$ cat src/rtl/sample_uart_tx.sv
// sample_uart_tx: takes signed samples from a level-valid stream every
// CAP_DIV clocks, buffers them in a 16-byte FIFO and sends each byte on a
// UART 8N1 line at BAUD_DIV clocks per bit.
module sample_uart_tx #(
    parameter logic [15:0] CAP_DIV    = 16'd8192,
    parameter logic [15:0] BAUD_DIV   = 16'd434,
    parameter logic        OFFSET_BIN = 1'b1
) (
    input  logic       sclk,
    input  logic       rst,
    input  logic [7:0] data_i,
    input  logic       data_v,
    output logic       tx,
    output logic       busy,
    output logic [4:0] fifo_cnt,
    output logic       ovf
);

    typedef enum logic [1:0] {
        IDLE,
        START,
        DATA,
        STOP
    } state_t;

    localparam logic [4:0] FIFO_DEPTH = 5'd16;

    // ------------------------------------------------------------------
    // Sample capture
    // ------------------------------------------------------------------
    logic [15:0] cap_cnt;
    logic        cap_stb;
    logic [7:0]  cap_byte;

    assign cap_stb  = data_v && (cap_cnt == CAP_DIV - 16'd1);
    // Flipping the sign bit turns two's complement into offset binary.
    assign cap_byte = {data_i[7] ^ OFFSET_BIN, data_i[6:0]};

    // Capture counter: counts clocks while data_v is high, restarts whenever it drops.
    // NOTE: state registers use non-blocking assignments so every flop samples
    // the pre-edge values of the others, independent of statement order.
    always_ff @(posedge sclk) begin
        if (rst) begin
            cap_cnt <= '0;
        end else if (!data_v || cap_stb) begin
            cap_cnt <= '0;
        end else begin
            cap_cnt <= cap_cnt + 16'd1;
        end
    end

    // ------------------------------------------------------------------
    // FIFO
    // ------------------------------------------------------------------
    logic [7:0] mem [16];
    logic [3:0] wr_ptr;
    logic [3:0] rd_ptr;
    logic       full;
    logic       push;
    logic       pop;

    assign full = (fifo_cnt == FIFO_DEPTH);
    // A pop on the same edge frees the slot, so a full FIFO can still accept.
    assign push = cap_stb && (!full || pop);

    // FIFO storage write port.
    // NOTE: the storage array is not reset; only pointers and count are, which
    // keeps it mappable to RAM and stale contents are never read.
    always_ff @(posedge sclk) begin
        if (push) begin
            mem[wr_ptr] <= cap_byte;
        end
    end

    // FIFO pointers, occupancy and sticky overflow flag.
    always_ff @(posedge sclk) begin
        if (rst) begin
            wr_ptr   <= '0;
            rd_ptr   <= '0;
            fifo_cnt <= '0;
            ovf      <= 1'b0;
        end else begin
            if (push) begin
                wr_ptr <= wr_ptr + 4'd1;
            end
            if (pop) begin
                rd_ptr <= rd_ptr + 4'd1;
            end
            unique case ({push, pop})
                2'b10:   fifo_cnt <= fifo_cnt + 5'd1;
                2'b01:   fifo_cnt <= fifo_cnt - 5'd1;
                default: fifo_cnt <= fifo_cnt;
            endcase
            if (cap_stb && full && !pop) begin
                ovf <= 1'b1;
            end
        end
    end

    // ------------------------------------------------------------------
    // UART transmitter
    // ------------------------------------------------------------------
    state_t      state,    state_n;
    logic [15:0] baud_cnt, baud_n;
    logic [2:0]  bit_cnt,  bit_n;
    logic [7:0]  shreg,    shreg_n;
    logic        tx_n;
    logic        baud_end;

    assign baud_end = (baud_cnt == BAUD_DIV - 16'd1);

    // Transmitter next-state, next-output and FIFO pop decode.
    // NOTE: every variable gets a default first so no path leaves it unassigned,
    // which would otherwise infer a latch.
    always_comb begin
        state_n = state;
        baud_n  = baud_cnt;
        bit_n   = bit_cnt;
        shreg_n = shreg;
        tx_n    = tx;
        pop     = 1'b0;
        unique case (state)
            IDLE: begin
                tx_n = 1'b1;
                if (fifo_cnt != 5'd0) begin
                    pop     = 1'b1;
                    shreg_n = mem[rd_ptr];
                    state_n = START;
                    tx_n    = 1'b0;
                    baud_n  = '0;
                    bit_n   = '0;
                end
            end
            START: begin
                if (baud_end) begin
                    state_n = DATA;
                    baud_n  = '0;
                    tx_n    = shreg[0];
                end else begin
                    baud_n = baud_cnt + 16'd1;
                end
            end
            DATA: begin
                if (baud_end) begin
                    baud_n = '0;
                    if (bit_cnt == 3'd7) begin
                        state_n = STOP;
                        tx_n    = 1'b1;
                    end else begin
                        bit_n   = bit_cnt + 3'd1;
                        shreg_n = shreg >> 1;
                        tx_n    = shreg[1];
                    end
                end else begin
                    baud_n = baud_cnt + 16'd1;
                end
            end
            STOP: begin
                if (baud_end) begin
                    state_n = IDLE;
                    baud_n  = '0;
                end else begin
                    baud_n = baud_cnt + 16'd1;
                end
            end
            default: begin
                state_n = IDLE;
                tx_n    = 1'b1;
            end
        endcase
    end

    // Transmitter state register; tx and busy are registered so they are glitch-free.
    always_ff @(posedge sclk) begin
        if (rst) begin
            state    <= IDLE;
            baud_cnt <= '0;
            bit_cnt  <= '0;
            shreg    <= '0;
            tx       <= 1'b1;
            busy     <= 1'b0;
        end else begin
            state    <= state_n;
            baud_cnt <= baud_n;
            bit_cnt  <= bit_n;
            shreg    <= shreg_n;
            tx       <= tx_n;
            busy     <= (state_n != IDLE);
        end
    end

endmodule

$ cat config.mk
export PLATFORM = ihp-sg13g2
export DESIGN_NAME = sample_uart_tx
export DESIGN_NICKNAME = d
export VERILOG_FILES = /design/src/rtl/sample_uart_tx.sv
export SDC_FILE = /design/constraint.sdc
export NUM_CORES = 1
export LEC_CHECK = 0
export BUFFER_PORTS_ARGS = -buffer_cell sg13g2_buf_2
export CORE_MARGIN = 25
export CORE_UTILIZATION = 47
export DETAILED_ROUTE_END_ITERATION = 8
export PLACE_DENSITY_LB_ADDON = 0.1
export SETUP_SLACK_MARGIN = 0.5
export SKIP_LAST_GASP = 1
export SYNTH_ARGS = -nofsm -noshare
export SYNTH_HDL_FRONTEND = slang
export SYNTH_SLANG_ARGS = --single-unit
$ cat constraint.sdc
create_clock -name sclk -period 1.8 [get_ports sclk]
set_clock_uncertainty 0.2 [all_clocks]
set_input_delay 0 -clock sclk [delete_from_list [all_inputs] [get_ports sclk]]
set_output_delay 0 -clock sclk [all_outputs]
set_load 0.05 [all_outputs]
# --- Yosys cells after proc, flatten, opt, wreduce, memory -nomap -nowiden ---
# Memory sizes are Yosys's and may differ from the RTL's. A register that Yosys moved wholly into a read port is not among the register bits.
# Cells that the tools add are included.
word_totals:
  memories: 1
  output_inout_bits: 8
  reg_bits: 61
  latchBits: 0
  mem_bits_ro: 0
  inputBits: 11
  word_cells: 81
  mem_bits_rw: 128
op_classes:
  n_mul: 0
  eq_ne: 13
  order_cmp: 0
  n_mux: 29
  n_shift: 0
  add_sub_neg: 7
  bitwise: 1
  n_reduce_logical: 19
  div_mod_pow: 0
memory_table:
  columns: ["memory", "words", "word_bits", "read_ports", "rd_clocked_by_memory_dff", "wr", "line_no", "text"]
  rows:
  - ["mem", 16, 8, 1, 1, 1, "55", "logic [7:0] mem [16];"]
op_table:
  columns: ["op", "n"]
  rows:
  - ["adder 16 x 1 -> 16 bit (second input constant)", 2]
  - ["two-way mux 16 bit", 2]
  - ["case mux 16 bit (2 select lines)", 1]
  - ["two-way mux 8 bit", 3]
  - ["== test 16 x 13 -> 1 bit (second input constant)", 1]
  - ["== test 16 x 9 -> 1 bit (second input constant)", 1]
  - ["case mux 8 bit (2 select lines)", 1]
  - ["two-way mux 2 bit", 5]
  - ["case mux 5 bit (2 select lines)", 1]
  - ["two-way mux 3 bit", 3]
  - ["adder 4 x 1 -> 4 bit (second input constant)", 2]
  - ["two-way mux 1 bit", 8]
  - ["two-way mux 4 bit", 2]
  - ["!= test 2 bit (second input constant)", 4]
  - ["case mux 2 bit (4 select lines)", 1]
  - ["== test 2 bit (second input constant)", 3]
  - ["case mux 3 bit (2 select lines)", 1]
  - ["nonzero test 2 bit", 3]
  - ["adder 5 x 1 -> 5 bit (second input constant)", 1]
  - ["== test 5 bit (second input constant)", 1]
  - ["nonzero test 5 bit", 1]
  - ["subtractor 5 x 1 -> 5 bit (second input constant)", 1]
  - ["== test 2 x 1 -> 1 bit (second input constant)", 2]
  - ["logical AND 1 bit", 4]
  - ["12 further kinds", 15]

# --- Longest topological paths before layout ---
# Gate-level depths: netlist of run 1.
depth:
  ltp_word: 7
  ltp_mapped: 9
  mapped_depth_nobuf: 5

# --- Least setup slack after synthesis of run 1 ---
# Ideal clock, no wire load.
synth_path:
  path_kind: "flip-flop to flip-flop"
  startpoint: "reg fifo_cnt[0]"
  endpoint: "mem mem[2][3]"
  setup_slack_ps: 70
  required_ps: 1478
  stages_incl_launch_ff: 10
  n_path_buf: 4
  setup_time_ps: 122
  t_arrival_ps: 1408
  synth_period_minus_slack_ps: 1730
  path_cell_list: "dfrbpq_1 > buf_2 > or4_1 > buf_1 > nor3_1 > nor3_2 > buf_8 > nand3_1 > buf_2 > mux2_1"
synth_via:
  elab_chain_len: 7
  elab_cells_between_ends: 9
  classes_between: "1 x eq/ne; 4 x mux; 4 x reduce/logical"
synth_rtl:
  columns: ["element", "line_no", "text"]
  rows:
  - ["start, declared", "15", "output logic [4:0] fifo_cnt,"]
  - ["start signal, assigned", "90", "2'b10: fifo_cnt <= fifo_cnt + 5'd1;"]
  - ["start signal, assigned", "91", "2'b01: fifo_cnt <= fifo_cnt - 5'd1;"]
  - ["start signal, assigned", "92", "default: fifo_cnt <= fifo_cnt;"]
  - ["nonzero test 5 bit", "125", "if (fifo_cnt != 5'd0) begin"]
  - ["two-way mux 1 bit", "125", null]
  - ["two-way mux 1 bit", "122", "unique case (state)"]
  - ["logical OR 1 bit *", "64", "assign push = cap_stb && (!full || pop);"]
  - ["logical AND 1 bit *", "64", null]
  - ["two-way mux 1 bit *", "70", "if (push) begin"]
  - ["two-way mux 1 bit (implied by the code) *", "71", "mem[wr_ptr] <= cap_byte;"]
  - ["end, declared", "55", null]
# Mark *: on every way between the ends. The rest lies on a longest branch, timed or not.

# --- Worst setup path in the final report of run 1 ---
layout_path:
  startpoint: "reg cap_cnt[3]"
  endpoint: "mem mem[13][7]"
layout_via:
  elab_chain_len: 5
layout_rtl:
  columns: ["element", "line_no", "text"]
  rows:
  - ["start, declared", "31", "logic [15:0] cap_cnt;"]
  - ["start signal, assigned", "48", "cap_cnt <= cap_cnt + 16'd1;"]
  - ["== test 16 x 13 -> 1 bit", "35", "assign cap_stb = data_v && (cap_cnt == CAP_DIV - 16'd1);"]
  - ["logical AND 1 bit", "35", null]
  - ["logical AND 1 bit", "64", null]
  - ["two-way mux 1 bit", "70", null]
  - ["two-way mux 1 bit (implied by the code)", "71", null]
# No other way between the ends.

==> summary.txt, run 1 <==
Run status
  • Status: finished with violations
  • Violated checks: max-fanout violations

Timing
  • Tcrit/Tclk final: between 80 and 90%
  • Tightest Pin Transition: about 0.27 ns
  • # setup viols final: 0
  • Rel. slew slack: between 80% and 90%
  • Min Hold Slack: about 0.028 ns
  • Max-slew violation count: 0
  • Tmin final: 1.56 ns
  • Final Hold Viols: 0
  • Unrepaired setup endpoints after global routing: true
  • Final worst setup slack: 0.237 ns
  • Max-fanout violation count: 1
  • Max Freq: 640 MHz

CTS
  • Clock Latency Late Sink: about 0.37 ns
  • Clock net sink count: between 150 and 200
  • TritonCTS clock tree: done
  • CTS Buf Count: just under 50
  • Worst-case clock buffer depth: 3
  • Clk Tree Root Cell: buf_8
  • Max H-tree Level: 5
  • CTS clk-pin slew, worst paths: 0.03 ns

Floorplan
  • Num ports: 19
  • Initial Util: 47.5%
  • Die footprint: a little under 60000 µm²
  • Site Rows: 50
  • Well-tap cell count: 0
  • Die width: roughly 240 µm
  • Die Span Y: around 240 µm
  • Core area: ~36000 µm²

Detailed routing
  • Final ANT Viol Nets: 0
  • Initial drt markers: between 300 and 400
  • DRC: 0
  • Routed WL: slightly below 30000 µm
  • Via count: between 6000 and 7000
  • First-pass DRT Iterations: 5
  • WL/cell: roughly 26 µm
  • Vias per inst: around 5.8

Global routing
  • Vias in the first global route: 6712
  • Largest net degree at the start of global routing: 17
  • First-pass GRT wire length: ~45000 µm
  • Overflow after GRT: 0
  • GRT Overall Usage: approximately 6.6%
  • Initial antenna violation count: 0

Finish
  • Finished Core Util: between 60% and 70%
  • Layout area overhead: 26.7%
  • Fraction of layout instances using a drive strength above 1: 19.4%
  • Layout Nets: between 1000 and 1500
  • ANT cells: 0

Setup path
  • Critical Path End Type: register
  • CP max FO: 5
  • CP Class: reg -> reg
  • CP Data Required Time: 1.85 ns
  • Critical Path AT: approximately 1.6 ns
  • Startpoint Class: register

Min path
  • Hold Path Class: in -> reg

Placed design
  • Place WS: -0.0303 ns
  • Dpl hpwl: 20800 µm
  • Placer Congestion: 0.478
  • Port Buf Inserts: 18

Yosys
  • Yosys reg bits: around 190
  • Synth cell types: 35
  • Seq/Total Area, Yosys: a little under three fifths
  • Yosys Warn Count: 1
  • Syn Inst Count: approximately 760
  • Synth Cell Area: between 15000 and 20000 µm²
  • Prevailing post-synth register cell: dfrbpq_1
  • Avg Inst Size Synth: 22.6 µm²

Power
  • Lkg Pwr: roughly 1000 nW
  • PwrDens: around 550 nW/µm²
  • IR drop worst, VDD: about 8100 µV

Job
  • Max cap viols: 0
-- repair_timing --
item | 4_1_cts | 5_1_grt
cloned | 0 | 0
hold buffers | 13 | 0
gates resized for setup | 53 | 84
pin swaps | 20 | 51
endpoints found under the hold margin | 181 | 0
setup endpoints to repair | 191 | 192
setup buffers | 32 | 44
-- registers in the layout, summed over array words and instances, names as in the netlist, named ones only --
name and cells:
mem 128, baud_cnt 16, cap_cnt 16, shreg 8, fifo_cnt 5, rd_ptr 4
wr_ptr 4, bit_cnt 3, state 2, busy 1, ovf 1, tx 1
-- final cells by class --
class / count / area, µm²
clock buffers: 51 / 1520
fillers: 1763 / 14300
inverters: 13 / 70.8
tie cells: 193 / 1400
repair buffers: 185 / 2070
clock inverters: 1 / 5.44
multi-input cells: 472 / 7050
flip-flops and latches: 193 / 9510
-- worst max-delay path: stages (launching register included) --
cell and delay [ns]:
dfrbpq_2 0.19, nand4_1 0.14, or2_1 0.16, nor3_2 0.12, buf_8 0.11, buf_8 0.07
nand4_1 0.14, buf_2 0.16, mux2_1 0.15
-- report_power, final --
group	switching, W	total, W	internal (W)
Sequential	0.0000808	0.00606	0.00598
Combinational	0.000859	0.00196	0.00110
Clock	0.00130	0.00395	0.00265
Total	0.00224	0.0120	0.00972
-- synthesized netlist by cell type, types with 2 or more instances --
| master | n | share of area, % |
|---|---|---|
| xnor2_1 | 15 | 1.3 |
| and4_1 | 4 | 0.34 |
| buf_2 | 11 | 0.58 |
| nor3_2 | 2 | 0.19 |
| mux2_1 | 139 | 15 |
| nor2_1 | 57 | 2.4 |
| or4_1 | 2 | 0.17 |
| inv_1 | 13 | 0.41 |
| nor3_1 | 11 | 0.58 |
| mux4_1 | 34 | 7.6 |
| a21o_1 | 8 | 0.60 |
| o21ai_1 | 12 | 0.64 |
| a21oi_1 | 26 | 1.4 |
| a22oi_1 | 13 | 0.83 |
| xor2_1 | 13 | 1.1 |
| and3_1 | 9 | 0.67 |
| buf_8 | 3 | 0.41 |
| nor2b_1 | 13 | 0.69 |
| nor4_1 | 8 | 0.51 |
| a221oi_1 | 8 | 0.68 |
| nand4_1 | 22 | 1.4 |
| buf_4 | 14 | 1.2 |
| dfrbpq_1 | 193 | 55 |
| nand3b_1 | 2 | 0.15 |
| nand2b_1 | 3 | 0.16 |
| nand3_1 | 25 | 1.3 |
| and2_1 | 13 | 0.69 |
| or2_1 | 8 | 0.43 |
| nand2_1 | 21 | 0.89 |
| buf_1 | 49 | 2.1 |
-- kinds of logic (layout without fill, tap and decap cells) --
group           Yosys count  after routing  share of synthesized area [%]
flops                   193            193                           55.4
simple gates            204            204                           11.0
compound gates           67             67                           4.12
xor+xnor                 28             28                           2.38
buf+inv                  90            250                           4.69
mux                     173            173                           22.4
other cells               1            193                         0.0425
-- layout by cell type, fill, tap and decap left out, types with 25 or more instances in the layout --
| cell | synthesis | layout |
|---|---|---|
| mux2_1 | 139 | 139 |
| nor2_1 | 57 | 39 |
| nand3_1 | 25 | 25 |
| buf_2 | 11 | 41 |
| tiehi | 1 | 193 |
| buf_1 | 49 | 89 |
| mux4_1 | 34 | 34 |
| buf_8 | 3 | 53 |
| dfrbpq_2 | 0 | 29 |
| dfrbpq_1 | 193 | 164 |
-- path summary, 6_finish.rpt --
check | from | to | slack [ns] | depth (start not counted)
worst max-delay path | cap_cnt[3]$_SDFF_PP0_ | mem[13][7]$_DFFE_PP_ | 0.24 | 8
worst min-delay path | data_i[1] | mem[3][1]$_DFFE_PP_ | 0.03 | 3
worst max register to register | cap_cnt[3]$_SDFF_PP0_ | mem[13][7]$_DFFE_PP_ | 0.24 | 8
worst min register to register | ovf$_SDFFE_PP0P_ | ovf$_SDFFE_PP0P_ | 0.09 | 2
-- metal layers --
| layer | GRT usage (%) | vias up | wire length [µm] |
|---|---|---|---|
| Metal1 | - | 3408 | - |
| Metal2 | 16.8 | 2898 | 16000 |
| Metal3 | 10.1 | 135 | 12100 |
| Metal4 | 0.158 | 4 | 927 |
| Metal5 | 0 | - | 3 |
-- stage by stage --
| step | cell area [µm²] | setup TNS [ns] | power (W) | cells |
|---|---|---|---|---|
| 3_5_place_dp | 18600 | -0.214 | 0.00749 | 967 |
| 3_3_place_gp | 18600 | 0 | 0.00748 | 967 |
| 2_1_floorplan | 18700 | 0 | 0.00733 | 948 |
| 6_report | 21600 | 0 | 0.0120 | 1108 |
| 4_1_cts | 20900 | 0 | 0.0116 | 1064 |
| 5_1_grt | 21600 | 0 | 0.0123 | 1108 |
Power figures use the tool's default switching activity.
==> run 2, diff against run 1 <==
Settings changed: CORE_MARGIN 25 to 20, CORE_UTILIZATION 47 to 61.
==> run 2 against run 1 <==
  * Routed wire length up 6.7%
  * The run still ends with max-fanout violations unresolved
  * Clock power about the same
  * Largest power group unchanged
  * Core utilization up 20 points
  * Non-clock buffer count down 4
  * Largest cell class unchanged
  * Fmax down 8.2%
==> summary.txt, run 2 (synthesis gave the netlist of run 1 again) <==
Finish
  • Fraction of layout instances using a drive strength above 1: 21.0% (was 19.4%)
  • Finished Core Util: 79.7% (was 60.2%)
  • Commonest non-fill, non-tap cell in the layout: tiehi (unchanged)
  • Largest registers: mem x128, baud_cnt x16, cap_cnt x16 (unchanged)
  • Biggest register: mem (unchanged)
  • Max FFs per register: 128 (unchanged)
  • Non-Filler Instances: 1104 (was 1108)
  • Commonest non-fill, non-tap cells in the layout: tiehi, dfrbpq_1, mux2_1 (unchanged)
  • Layout Nets: 1114 (was 1118)
  • ANT cells: 0 (unchanged)
  • Layout area overhead: 26.9% (was 26.7%)

Timing
  • Tightest Pin Transition: 0.268 ns (was 0.266 ns)
  • Rel. slew slack: 89.3% (was 89.4%)
  • Setup_tns: 0 ns (unchanged)
  • # setup viols final: 0 (unchanged)
  • Max-slew violation count: 0 (unchanged)
  • Final Hold Viols: 0 (unchanged)
  • Unrepaired setup endpoints after global routing: true (unchanged)
  • Max Freq: 588 MHz (was 640 MHz)
  • Tcrit/Tclk final: 94.5% (was 86.8%)
  • Tmin final: 1.70 ns (was 1.56 ns)
  • Max-fanout violation count: 1 (unchanged)
  • Final worst setup slack: 0.0983 ns (was 0.237 ns)

Power
  • PwrDens: 559 nW/µm² (was 553 nW/µm²)
  • Cell Int Power: 0.00978 W (was 0.00972 W)
  • Design Power: 0.0121 W (was 0.0120 W)
  • Seq pwr share: 50.0% (was 50.6%)
  • Switching Fraction: 19.2% (was 18.7%)
  • Clk network pwr share: 32.7% (was 33.0%)
  • Lkg Pwr: 521 nW (was 1040 nW)
  • P_sw: 0.00232 W (was 0.00224 W)
  • Comb pwr share: 17.3% (was 16.4%)
  • IR drop worst, VDD: 8930 µV (was 8050 µV)

Setup path
  • Critical Path End Type: register (unchanged)
  • CP Data Required Time: 1.85 ns (about the same)
  • Critical Path AT: 1.75 ns (was 1.61 ns)
  • CP Class: reg -> reg (unchanged)
  • Reg2Reg Depth: 8 (unchanged)
  • Startpoint Class: register (unchanged)
  • CP max FO: 8 (was 5)

CTS
  • CTS Buf Count: 49 (unchanged)
  • Clock Latency Late Sink: 0.37 ns (about the same)
  • Max H-tree Level: 5 (unchanged)
  • Clk Tree Root Cell: buf_8 (unchanged)
  • TritonCTS clock tree: done (unchanged)
  • Worst-case clock buffer depth: 3 (unchanged)
  • CTS clk-pin slew, worst paths: 0.03 ns (about the same)
  • Clock net sink count: 193 (unchanged)

Detailed routing
  • Vias per inst: 6.12 (was 5.82)
  • WL/cell: 28.0 µm (was 26.2 µm)
  • Initial drt markers: 418 (was 388)
  • Final ANT Viol Nets: 0 (unchanged)
  • DRC: 0 (unchanged)
  • Via count: 6753 (was 6445)
  • First-pass DRT Iterations: 5 (unchanged)
  • Routed WL: 31000 µm (was 29000 µm)

Floorplan
  • Die Span Y: 207 µm (was 241 µm)
  • Num ports: 19 (unchanged)
  • Die width: 207 µm (was 241 µm)
  • Core area: 27200 µm² (was 35900 µm²)
  • Well-tap cell count: 0 (unchanged)
  • Initial Util: 62.8% (was 47.5%)
  • Site Rows: 43 (was 50)
  • Die footprint: 43000 µm² (was 57900 µm²)

Job
  • Max cap viols: 0 (unchanged)

Run status
  • Violated checks: max-fanout violations (unchanged)
  • Status: finished with violations (unchanged)

Min path
  • Hold path cells: 3 (unchanged)
  • Hold Path Class: in -> reg (unchanged)

Global routing
  • Overflow after GRT: 0 (unchanged)
  • First-pass GRT wire length: 47400 µm (was 44700 µm)
  • Largest net degree at the start of global routing: 17 (unchanged)
  • Initial antenna violation count: 0 (unchanged)
  • Vias in the first global route: 6939 (was 6712)
  • GRT Overall Usage: 9.60% (was 6.58%)

Placed design
  • Placed cells: 965 (was 967)
  • Port Buf Inserts: 18 (unchanged)
  • Placer Congestion: 0.464 (was 0.478)
  • Place WS: -0.00411 ns (was -0.0303 ns)
  • Dpl hpwl: 20800 µm (about the same)
==> run 2: cell count changes in the layout (fill, tap and decap cells not counted), sizes merged <==
cell / delta
buf: -4
==> run 2: worst paths after layout <==
| check | startpoint | end | slack (ns) |
|---|---|---|---|
| worst max-delay path | cap_cnt[11]$_SDFF_PP0_ | mem[11][6]$_DFFE_PP_ | 0.1 |
| worst min-delay path | data_i[3] | mem[0][3]$_DFFE_PP_ | 0.04 |
| worst max register to register | cap_cnt[11]$_SDFF_PP0_ | mem[11][6]$_DFFE_PP_ | 0.1 |
| worst min register to register | cap_cnt[0]$_SDFF_PP0_ | cap_cnt[0]$_SDFF_PP0_ | 0.09 |
==> run 2: power groups by stage <==
stage	Clock (W)	Sequential [W]	Combinational (W)
6_report	0.00396	0.00605	0.00209
5_1_grt	0.00418	0.00606	0.00220
4_1_cts	0.00398	0.00604	0.00179
3_5_place_dp	0	0.00609	0.00140
3_3_place_gp	0	0.00609	0.00138
2_1_floorplan	0	0.00615	0.00118
==> run 2: worst max-delay path, cell delays in order (launching register included) <==
cell and delay, ns:
dfrbpq_2 0.20, and4_1 0.21, nand4_1 0.18, nor3_2 0.15, buf_8 0.12, buf_8 0.07, nand4_1 0.15, buf_8 0.15
mux2_1 0.14
==> run 2: routing by layer <==
metal   up-vias  wire length, µm  GRT usage (%)
Metal3      227            12200           13.9
Metal1     3405                -              -
Metal4        0             1450          0.606
Metal5        -                0              0
Metal2     3121            17300           25.3
==> run 2: area by class of cell <==
cell class | instances | area [µm²]
clock buffers | 51 | 1520
multi-input cells | 472 | 7110
repair buffers | 181 | 2030
flip-flops and latches | 193 | 9510
clock inverters | 1 | 5.44
fillers | 935 | 5510
tie cells | 193 | 1400
inverters | 13 | 70.8
==> run 2: timing repair <==
item,4_1_cts,5_1_grt
setup buffers,51,23
pin swaps,42,42
hold buffers,13,0
setup endpoints to repair,192,192
hold endpoints to repair,178,0
gates resized for setup,104,46
==> run 2: metrics by stage <==
stage | instance area (µm²) | hold slack, ns
2_1_floorplan | 18700 | 0.00276
3_3_place_gp | 18600 | -0.0150
3_5_place_dp | 18600 | -0.00453
4_1_cts | 21200 | 0.0265
5_1_grt | 21600 | 0.0317
6_report | 21600 | 0.0356
